## src/rtl/key_code_pkg.sv

```systemverilog
// key_code_pkg: shared types, default parameters and the key code table
// function for the front-panel key encoder.
package key_code_pkg;

  localparam int DEF_NUM_KEYS        = 4;
  localparam int DEF_CODE_W          = 8;
  localparam int DEF_DEBOUNCE_CYCLES = 50000;
  localparam int DEF_REPEAT_DELAY    = 25000000;
  localparam int DEF_REPEAT_PERIOD   = 5000000;

  // Widest code the table function can build
  localparam int MAX_CODE_W = 32;

  typedef enum logic {
    EMPTY = 1'b0,
    FULL  = 1'b1
  } ev_state_t;

  // Key idx sets bits code_w-1-2k for k = 0..idx; every other bit stays 0
  function automatic logic [MAX_CODE_W-1:0] key_code(input int idx, input int code_w);
    logic [MAX_CODE_W-1:0] c;
    c = '0;
    for (int k = 0; k < MAX_CODE_W / 2; k++) begin
      if ((k <= idx) && (code_w - 1 - 2 * k >= 0)) begin
        c = c | (MAX_CODE_W'(1) << (code_w - 1 - 2 * k));
      end
    end
    return c;
  endfunction

endpackage

```

## src/rtl/key_code_encoder_if.sv

```systemverilog
// key_code_encoder_if: press-event handshake between the key encoder
// (master) and the TX framing logic (slave).
interface key_code_encoder_if
  import key_code_pkg::*;
#(
  parameter int CODE_W = DEF_CODE_W
);
  logic [CODE_W-1:0] ev_code;
  logic              ev_valid;
  logic              ev_ready;
  logic              ev_drop;

  modport master (output ev_code, output ev_valid, output ev_drop, input ev_ready);
  modport slave  (input ev_code, input ev_valid, input ev_drop, output ev_ready);
endinterface

```

## src/rtl/key_code_encoder_debounce.sv

```systemverilog
// key_debounce: two-flop synchroniser plus stability counter for one
// active-low key. pressed is the debounced level (1 = held); rose pulses
// for one cycle on the edge where pressed goes 0 -> 1.
module key_debounce
  import key_code_pkg::*;
#(
  parameter int DEBOUNCE_CYCLES = DEF_DEBOUNCE_CYCLES
) (
  input  logic clk,
  input  logic rst_n,
  input  logic key_n,
  output logic pressed,
  output logic rose
);

  localparam int              CNT_W    = $clog2(DEBOUNCE_CYCLES + 1);
  localparam logic [CNT_W-1:0] CNT_LAST = CNT_W'(DEBOUNCE_CYCLES - 1);

  logic             sync_q1;
  logic             sync_q2;
  logic [CNT_W-1:0] cnt;
  logic             mismatch;

  // Bring the raw button into the clock domain; resets to released
  always_ff @(posedge clk or negedge rst_n) begin
    if (!rst_n) begin
      sync_q1 <= 1'b1;
      sync_q2 <= 1'b1;
    end else begin
      sync_q1 <= key_n;
      sync_q2 <= sync_q1;
    end
  end

  assign mismatch = (~sync_q2) != pressed;

  // Accept a level change only after it has been seen on DEBOUNCE_CYCLES consecutive cycles
  always_ff @(posedge clk or negedge rst_n) begin
    if (!rst_n) begin
      pressed <= 1'b0;
      cnt     <= '0;
      rose    <= 1'b0;
    end else begin
      rose <= 1'b0;
      if (!mismatch) begin
        cnt <= '0;
      end else if (cnt == CNT_LAST) begin
        pressed <= ~pressed;
        cnt     <= '0;
        rose    <= ~pressed;
      end else begin
        cnt <= cnt + 1'b1;
      end
    end
  end

endmodule

```

## src/rtl/key_code_encoder.sv

```systemverilog
// key_code_encoder: debounces NUM_KEYS active-low buttons, reports the
// lowest-index held key as a level code and emits one handshaked event per
// debounced press. Optional auto-repeat of the held winner is enabled by
// defining KEY_REPEAT_EN.
module key_code_encoder
  import key_code_pkg::*;
#(
  parameter int NUM_KEYS        = DEF_NUM_KEYS,
  parameter int CODE_W          = DEF_CODE_W,
  parameter int DEBOUNCE_CYCLES = DEF_DEBOUNCE_CYCLES,
  parameter int REPEAT_DELAY    = DEF_REPEAT_DELAY,
  parameter int REPEAT_PERIOD   = DEF_REPEAT_PERIOD
) (
  input  logic                clk,
  input  logic                rst_n,
  input  logic [NUM_KEYS-1:0] KEY,
  output logic [CODE_W-1:0]   code,
  key_code_encoder_if.master  ev
);

  logic [NUM_KEYS-1:0] pressed;
  logic [NUM_KEYS-1:0] rose;
  logic [CODE_W-1:0]   key_table [NUM_KEYS];
  logic [CODE_W-1:0]   winner_code;
  logic [CODE_W-1:0]   press_code;
  logic                press_ev;
  logic                new_ev;
  logic [CODE_W-1:0]   new_code;

  for (genvar i = 0; i < NUM_KEYS; i++) begin : g_key
    localparam logic [MAX_CODE_W-1:0] ENTRY = key_code(i, CODE_W);
    assign key_table[i] = ENTRY[CODE_W-1:0];

    key_debounce #(.DEBOUNCE_CYCLES(DEBOUNCE_CYCLES)) u_debounce (
      .clk    (clk),
      .rst_n  (rst_n),
      .key_n  (KEY[i]),
      .pressed(pressed[i]),
      .rose   (rose[i])
    );
  end

  // Lowest index wins, both for the held level and for newly pressed keys
  always_comb begin
    winner_code = '0;
    press_code  = '0;
    for (int i = NUM_KEYS - 1; i >= 0; i--) begin
      if (pressed[i]) winner_code = key_table[i];
      if (rose[i])    press_code  = key_table[i];
    end
  end

  assign press_ev = |rose;

  // Register the level code of the current winner
  always_ff @(posedge clk or negedge rst_n) begin
    if (!rst_n) code <= '0;
    else        code <= winner_code;
  end

`ifdef KEY_REPEAT_EN
  logic [31:0] rpt_cnt;
  logic        rpt_armed;
  logic        rpt_restart;
  logic        rpt_fire;
  logic [31:0] rpt_limit;

  assign rpt_restart = press_ev || (winner_code != code);
  assign rpt_limit   = rpt_armed ? 32'(REPEAT_PERIOD - 1) : 32'(REPEAT_DELAY - 1);
  assign rpt_fire    = !rpt_restart && (code != '0) && (rpt_cnt == rpt_limit);

  // Time how long the winner has been held; first gap is REPEAT_DELAY, later ones REPEAT_PERIOD
  always_ff @(posedge clk or negedge rst_n) begin
    if (!rst_n) begin
      rpt_cnt   <= '0;
      rpt_armed <= 1'b0;
    end else if (rpt_restart || (code == '0)) begin
      rpt_cnt   <= '0;
      rpt_armed <= 1'b0;
    end else if (rpt_fire) begin
      rpt_cnt   <= '0;
      rpt_armed <= 1'b1;
    end else begin
      rpt_cnt <= rpt_cnt + 32'd1;
    end
  end

  assign new_ev   = press_ev || rpt_fire;
  assign new_code = press_ev ? press_code : code;
`else
  assign new_ev   = press_ev;
  assign new_code = press_code;
`endif

  ev_state_t         state_q;
  ev_state_t         state_d;
  logic [CODE_W-1:0] ev_code_q;
  logic [CODE_W-1:0] ev_code_d;
  logic              drop_q;
  logic              drop_d;

  // Event register: reload on accept without a bubble, drop new events while stalled
  always_comb begin
    state_d   = state_q;
    ev_code_d = ev_code_q;
    drop_d    = 1'b0;
    case (state_q)
      EMPTY: begin
        if (new_ev) begin
          state_d   = FULL;
          ev_code_d = new_code;
        end
      end
      FULL: begin
        if (ev.ev_ready) begin
          if (new_ev) begin
            ev_code_d = new_code;
          end else begin
            state_d   = EMPTY;
            ev_code_d = '0;
          end
        end else if (new_ev) begin
          drop_d = 1'b1;
        end
      end
      default: begin
        state_d   = EMPTY;
        ev_code_d = '0;
      end
    endcase
  end

  // Event register state, code and drop pulse
  always_ff @(posedge clk or negedge rst_n) begin
    if (!rst_n) begin
      state_q   <= EMPTY;
      ev_code_q <= '0;
      drop_q    <= 1'b0;
    end else begin
      state_q   <= state_d;
      ev_code_q <= ev_code_d;
      drop_q    <= drop_d;
    end
  end

  assign ev.ev_valid = (state_q == FULL);
  assign ev.ev_code  = ev_code_q;
  assign ev.ev_drop  = drop_q;

endmodule

```

## src/flat_wrapper.sv

```systemverilog
// flat-port wrapper written by rule: the top's interface ports become plain ports
module key_code_encoder_flat import key_code_pkg::*;
#(
  parameter int NUM_KEYS        = DEF_NUM_KEYS,
  parameter int CODE_W          = DEF_CODE_W,
  parameter int DEBOUNCE_CYCLES = DEF_DEBOUNCE_CYCLES,
  parameter int REPEAT_DELAY    = DEF_REPEAT_DELAY,
  parameter int REPEAT_PERIOD   = DEF_REPEAT_PERIOD
)
  (clk, rst_n, KEY, code, ev_ev_code, ev_ev_valid, ev_ev_drop, ev_ev_ready);
  key_code_encoder_if #(.CODE_W(CODE_W)) ev_i ();
  input  logic clk;
  input  logic rst_n;
  input  logic [NUM_KEYS-1:0] KEY;
  output logic [CODE_W-1:0] code;
  output wire logic [$bits(ev_i.ev_code)-1:0] ev_ev_code;
  output wire logic [$bits(ev_i.ev_valid)-1:0] ev_ev_valid;
  output wire logic [$bits(ev_i.ev_drop)-1:0] ev_ev_drop;
  input wire logic [$bits(ev_i.ev_ready)-1:0] ev_ev_ready;
  assign ev_ev_code = ev_i.ev_code;
  assign ev_ev_valid = ev_i.ev_valid;
  assign ev_ev_drop = ev_i.ev_drop;
  assign ev_i.ev_ready = ev_ev_ready;
  key_code_encoder #(.NUM_KEYS(NUM_KEYS), .CODE_W(CODE_W), .DEBOUNCE_CYCLES(DEBOUNCE_CYCLES), .REPEAT_DELAY(REPEAT_DELAY), .REPEAT_PERIOD(REPEAT_PERIOD)) u_core (.clk(clk), .rst_n(rst_n), .KEY(KEY), .code(code), .ev(ev_i));
endmodule
```

## config.mk

```make
export PLATFORM = asap7
export DESIGN_NAME = key_code_encoder_flat
export DESIGN_NICKNAME = d
export VERILOG_FILES = /design/src/rtl/key_code_pkg.sv /design/src/rtl/key_code_encoder_if.sv /design/src/rtl/key_code_encoder_debounce.sv /design/src/rtl/key_code_encoder.sv /design/src/flat_wrapper.sv
export SDC_FILE = /design/constraint.sdc
export NUM_CORES = 1
export LEC_CHECK = 0
export BUFFER_PORTS_ARGS = -buffer_cell BUFx2_ASAP7_75t_R
export CORE_AREA = 3 3 13.8 14
export CORNER = BC
export CTS_CLUSTER_DIAMETER = 50
export DETAILED_ROUTE_END_ITERATION = 10
export DIE_AREA = 0 0 16.8 17
export GPL_ROUTABILITY_DRIVEN = 0
export PLACE_DENSITY_LB_ADDON = 0.2
export SYNTH_ARGS = -nofsm -noshare
export SYNTH_HDL_FRONTEND = slang
export SYNTH_SLANG_ARGS = --single-unit
export TNS_END_PERCENT = 5
```

## constraint.sdc

```tcl
# times in ps, capacitances in fF
create_clock -name clk -period 187 [get_ports clk]
set_input_delay 28.05 -clock clk [delete_from_list [all_inputs] [get_ports clk]]
set_output_delay 28.05 -clock clk [all_outputs]
set_load 5 [all_outputs]
```

==> results of run 1 <==
cell type report:
cell class,instances,area (µm²)
Sequential cell,90,34.1
Timing Repair Buffer,78,6.53
Clock inverter,4,0.350
Clock buffer,12,1.62
Inverter,37,1.62
Tap cell,78,2.27
Multi-Input combinational cell,244,25.2
Fill cell,579,37.2
Tie cell,98,4.29
worst max-delay path, stage by stage, from the launching register on:
cell	delay [ps]
DFFASRHQNx1	54
OR5x2	54
OR2x2	30
OAI21x1	11
OA211x2	20
sequential cells by signal, summed over array words and instances, names as in the netlist:
signal,flops
u_core.g_key.u_debounce.pressed,4
u_core.ev.ev_drop,1
u_core.g_key.u_debounce.cnt,64
u_core.g_key.u_debounce.sync_q1,4
u_core.ev.ev_code,4
u_core.code,4
u_core.g_key.u_debounce.sync_q2,4
u_core.ev.ev_valid,1
u_core.g_key.u_debounce.rose,4
placed cells by master, fill, tap and decap left out, types with 6 or more instances in the layout:
cell type,synthesis,routed
AND3x1,44,44
OR5x1,8,7
OR4x1,24,24
DFFASRHQNx1,90,90
XOR2x2,6,6
OA21x2,7,7
BUFx3,2,43
TIELOx1,1,8
TIEHIx1,1,90
NAND2x1,34,34
BUFx2,15,32
OR3x1,27,27
AND2x2,13,13
BUFx4,0,9
OA211x2,11,11
OAI21x1,25,25
XNOR2x2,7,7
INVx1,37,37
OR2x2,11,11
through the flow:
stage          hold slack [ps]  instance area (µm²)  worst slack (ps)  std cells   util
2_1_floorplan             2.26                 66.7             -3.37        487      -
3_3_place_gp              29.2                 72.7              3.26        607  0.642
3_5_place_dp              29.3                 72.7           0.00686        607  0.642
4_1_cts                   7.27                 75.8              1.16        639  0.670
5_1_grt                   6.59                 76.0             0.824        641  0.672
6_report                  8.97                 76.0              4.68        641  0.672
cells by family after synthesis:
group                  Yosys count
flip-flops                      90
buffers and inverters           55
AO/OA/AOI/OAI                   54
other                            2
AND/OR/NAND/NOR                177
XOR/XNOR                        13
final timing paths:
| check | to | start |
|---|---|---|
| max | u_core.g_key[2].u_debounce.cnt[14] | u_core.g_key[2].u_debounce.cnt[1] |
| min | u_core.ev.ev_code[7] | ev_ev_ready |
| max reg2reg | u_core.g_key[2].u_debounce.cnt[14] | u_core.g_key[2].u_debounce.cnt[1] |
| min reg2reg | u_core.g_key[3].u_debounce.sync_q2 | u_core.g_key[3].u_debounce.sync_q1 |
| max in group asynchronous | u_core.g_key[0].u_debounce.cnt[6] | rst_n |
| min in group asynchronous | u_core.g_key[2].u_debounce.cnt[0] | rst_n |
synth_stat cells, drive strengths merged (4+ instances only):
master,count
AND2,13
XNOR2,7
AND4,4
OA31,4
NAND2,34
OAI21,25
BUF,18
INV,37
OR4,25
OA21,7
OR2,12
OA211,11
OR5,8
XOR2,6
NOR3,5
AO21,5
DFFASRHQN,90
AND3,44
OR3,29
power by group:
part           total [µW]  switching, µW  internal (µW)  leakage (µW)
clock network         493            256            237       0.00163
registers             442           10.1            432       0.00920
logic                 110           66.0           43.6        0.0252
total                1040            332            712        0.0360
per-layer routing:
layer,GRT usage,up-vias
M7,0,-
M6,0,0
M5,0.0139,0
M4,0.0115,23
M3,0.0929,186
M2,0.107,2353
M1,-,1589
repair_timing:
action | CTS | global route
hold buffers | 16 | 0
endpoints found under the hold margin | 18 | 0
setup buffers | 0 | 2
gates resized for setup | 1 | 0
endpoints found under the setup margin | 4 | 5
pin swaps | 0 | 0
==> reports/qor.csv, run 1 <==
stage,metric,value,unit
status,status,"complete, no violations",
place,port bufs,16,
power,worst vdd ir,6200,µV
timing,unrepaired setup endpoints after global routing,false,
worst_setup_path,CP Data Required Time,223,ps
timing,Final period util,0.975,
synthesis,synth top area cells,"DFFASRHQNx1 55%, AND3x1 6.2%, NAND2x1 4.8%, OAI21x1 4.7%, OR4x1 3.9%",
clocking,H-tree depth,3,
routing,M4 WL,74,µm
floorplanning,Die W,16.8,µm
power,Power Density,13800,nW/µm²
timing,Final Hold Vio Count,0,
layout,final net count,565,
synthesis,Synth Cell Area,62.4,µm²
synthesis,#FFs+latches synth,90,
timing,Sum Neg Setup Slack,0,ps
global_route,gr ovfl total,0,
worst_setup_path,CP Max Fanout,8,
synthesis,leading area contributor after synthesis,DFFASRHQNx1,
synthesis,Simple-Gate Fraction of Synth Area,0.267,
clocking,CTS root buf,BUFx4,
routing,Post-route DRC,0,
synthesis,syn_area_per_cell,0.160,µm²
synthesis,adder-cell share of the synthesized area,0,
power,P_leak,0.0360,µW
floorplanning,IO Count,25,
synthesis,xor/xnor share of the synthesized area,0.0334,
job,Max Cap Violations,0,
worst_hold_path,worst min path class,primary input to flop,
layout,diode count,0,
routing,DR top layer,M5,
routing,drt total wl,1.07,mm
global_route,first-pass GRT wire length,1.80,mm
global_route,pin count of the biggest net entering global routing,46,
worst_setup_path,CP endpoint kind,flop,
timing,Tmin final,182,ps
floorplanning,initial core utilization,0.552,
global_route,vias in the first global route,3887,
timing,Worst Tran Pin Value,73.5,ps
power,Total Power,1040,µW
floorplanning,Site Rows,39,
routing,M3 routed WL,533,µm
synthesis,Synth Flop Type,DFFASRHQNx1,
layout,area delta synth->final,21.7,%
routing,M2 wire length,435,µm
worst_setup_path,reg2reg setup slack,5,ps
routing,wire per inst,1.67,µm
timing,Setup-failing EPs final,0,
synthesis,Yosys warnings,1,
synthesis,largest family of logic cells by synthesized area,simple AND/OR/NAND/NOR gates,
timing,Fmax,5480,MHz
synthesis,async set or reset register ratio after synthesis,1.00,
synthesis,Synth top area share,0.547,
clocking,"Reg clk slew, reported paths",20,ps
worst_hold_path,worst hold stages,4,
routing,via count,4151,
worst_setup_path,CP arrival,218,ps
worst_setup_path,R2R cell count,4,
worst_setup_path,startpoint types,flop,
floorplanning,Die Span Y,17,µm
worst_setup_path,CP Class,flop to flop,
timing,Worst slew margin,0.770,
global_route,global-route usage over all layers,0.0465,
timing,Final Max Slew Viols,0,
synthesis,Compound-Gate Fraction of Synth Area,0.103,
clocking,CTS Buffer Depth,2,
synthesis,post-synthesis sequential area ratio,0.547,
clocking,CTS Buf Count,9,
routing,DR pass1 iterations,4,
floorplanning,Die Footprint,286,µm²
synthesis,Post-Syn Instances,391,
place,HPWL after detailed placement,780,µm
floorplanning,total core area,113,µm²
routing,vias per cell,6.48,
routing,"antenna viol nets, final",0,
layout,layout cell share with drive strength beyond 1,0.281,
clocking,CTS tree,built,
clocking,Skew-Pair Late Insertion Delay,49,ps
routing,DRT iter0 DRCs,133,
synthesis,post-synth cell types,31,
clocking,clk sinks,90,
timing,Worst Skew,4.38,ps
No activity file was read; power rests on OpenSTA's default activity.
==> inputs of run 2 (changes only) <==
REMOVE_ABC_BUFFERS = 1   (was unset)
==> run 2 against run 1 <==
Clock skew fell by 0.35 ps. Register-to-register slack got worse by 2 ps. Design area fell by 0.61%. Critical path type unchanged. Sequential share of layout area rose by 0.28 points. Worst setup slack got worse by 2.3 ps. Wire length fell by 4.5%. Final cell count fell by 0.31%.
==> reports/qor.csv, run 2 (synthesized netlist as in run 1, its figures left out) <==
stage,metric,value,unit
status,status,"complete, no violations",
timing,Setup-failing EPs final,0,
global_route,gr ovfl total,0,
clocking,H-tree depth,3,
place,pre-CTS WS,-0.0861,ps
power,Reg power frac,0.440,
worst_setup_path,Crit. Startpoint,u_core.g_key[3].u_debounce.cnt[0],
worst_setup_path,reg2reg setup slack,2,ps
routing,Post-route DRC,0,
power,Power Density,13300,nW/µm²
routing,DRT iter0 DRCs,147,
layout,Finished Core Util,0.667,
timing,Final period util,0.987,
timing,Final Hold Vio Count,0,
clocking,CTS Buffer Depth,2,
routing,"antenna viol nets, final",0,
layout,layout cell share with drive strength beyond 1,0.280,
power,P_sw,334,µW
timing,Fmax,5420,MHz
worst_setup_path,Crit path largest cell delay,46,ps
worst_setup_path,slowest CP cell,DFFASRHQNx1,
global_route,pin count of the biggest net entering global routing,33,
timing,unrepaired setup endpoints after global routing,true,
floorplanning,Die Footprint,286,µm²
timing,Sum Neg Setup Slack,0,ps
routing,drt total wl,1.02,mm
worst_setup_path,CP Class,flop to flop,
layout,Top reg by flops,u_core.g_key.u_debounce.cnt,
clocking,CTS root buf,BUFx4,
layout,diode count,0,
floorplanning,total core area,113,µm²
global_route,global-route usage over all layers,0.0444,
floorplanning,IO Count,25,
clocking,CTS Buf Count,9,
power,P_leak,0.0353,µW
worst_setup_path,"CP delay by family, top",simple AND/OR/NAND/NOR gates,
clocking,clk sinks,90,
routing,vias per cell,6.42,
layout,area delta synth->final,21.0,%
layout,Largest register FFs,64,
timing,Worst slew margin,0.687,
job,Max Cap Violations,0,
timing,Worst Skew,4.03,ps
worst_setup_path,CP Max Fanout,7,
power,clock share of power,0.450,
floorplanning,Die Span Y,17,µm
routing,DR pass1 iterations,4,
power,worst vdd ir,7130,µV
timing,Tmin final,185,ps
clocking,CTS tree,built,
worst_hold_path,Hold Crit Start,ev_ev_ready,
clocking,"Reg clk slew, reported paths",22,ps
routing,via count,4104,
floorplanning,initial core utilization,0.552,
worst_setup_path,CP Data Required Time,232,ps
power,Net Sw Frac,0.333,
place,HPWL after detailed placement,760,µm
worst_setup_path,crit path cell chain,"BUFx3, OR4x1, OR3x1, OA31x2, OA211x2",
layout,"commonest non-fill, non-tap cells in the layout","90 x DFFASRHQNx1, 90 x TIEHIx1, 44 x AND3x1, 44 x BUFx3, 37 x INVx1",
place,port bufs,16,
worst_setup_path,CP bufs+invs,1,
clocking,Skew-Pair Late Insertion Delay,50,ps
timing,Worst Tran Pin Value,100,ps
routing,wire per inst,1.60,µm
timing,fin worst setup slack,2.41,ps
global_route,first-pass GRT wire length,1.71,mm
worst_setup_path,CP arrival,230,ps
floorplanning,Die W,16.8,µm
worst_setup_path,CP endpoint kind,flop,
place,area post-placement,72.4,µm²
floorplanning,Site Rows,39,
layout,final net count,563,
worst_setup_path,startpoint types,flop,
worst_setup_path,Crit Reg-Reg Startpoint,u_core.g_key[3].u_debounce.cnt[0],
global_route,vias in the first global route,3734,
layout,filler instances,613,
power,Gate power share,0.110,
layout,fin area,75.5,µm²
timing,Final Max Slew Viols,0,
worst_hold_path,worst min path class,primary input to flop,
power,Pint,668,µW
[run 2: metrics by stage]
step                power [µW]  hold WS, ps  cells
finish                    1000         7.92    639
detailed placement         555         29.2    605
floorplan                  516         2.26    469
CTS                       1010        0.152    637
global route              1040         6.47    639
global placement           553         29.2    605
[run 2: power by group through the flow]
stage	logic (µW)	registers, µW	clock network [µW]
floorplan	57.0	459	0
global placement	98.1	455	0
detailed placement	99.0	456	0
CTS	107	441	456
global route	117	442	479
finish	110	441	451
[run 2: final timing paths]
path | end | depth (start not counted)
setup / recovery | u_core.g_key[3].u_debounce.cnt[14] | 5
setup reg to reg | u_core.g_key[3].u_debounce.cnt[14] | 5
hold reg to reg | u_core.g_key[3].u_debounce.sync_q2 | 1
min in group asynchronous | u_core.g_key[3].u_debounce.cnt[12] | 3
max in group asynchronous | u_core.g_key[0].u_debounce.cnt[7] | 4
hold / removal | u_core.ev.ev_code[7] | 4
[run 2: routing by layer]
layer  share of wire  track usage  up-vias  wire length [µm]
M1                 -            -     1585                 -
M2              0.41        0.104     2332               417
M3              0.50       0.0855      163               507
M4             0.075       0.0160       22                76
M5             0.019       0.0112        2                19
M6                 0            0        0                 0
M7                 0            0        -                 0
[run 2: what timing repair did]
item                                    in CTS  in global routing
gates resized for setup                      1                  1
cloned                                       0                  0
hold endpoints to repair                    16                  2
hold buffers                                14                  1
setup buffers                                2                  1
pin swaps                                    0                  0
endpoints found under the setup margin       4                  4
[run 2: area by class of cell]
type                            instances  area [µm²]  share of cell area
Clock buffer                           11        1.33              0.0176
Clock inverter                          5       0.437             0.00579
Inverter                               37        1.62              0.0214
Multi-Input combinational cell        244        25.2               0.334
Sequential cell                        90        34.1               0.452
Tap cell                               78        2.27              0.0301
Tie cell                               98        4.29              0.0568
Timing Repair Buffer                   76        6.25              0.0828
[run 2: worst reg2reg max path: stages (launching register included)]
cell         delay, ps
DFFASRHQNx1         46
BUFx3               20
OR4x1               30
OR3x1               29
OA31x2              26
OA211x2             31
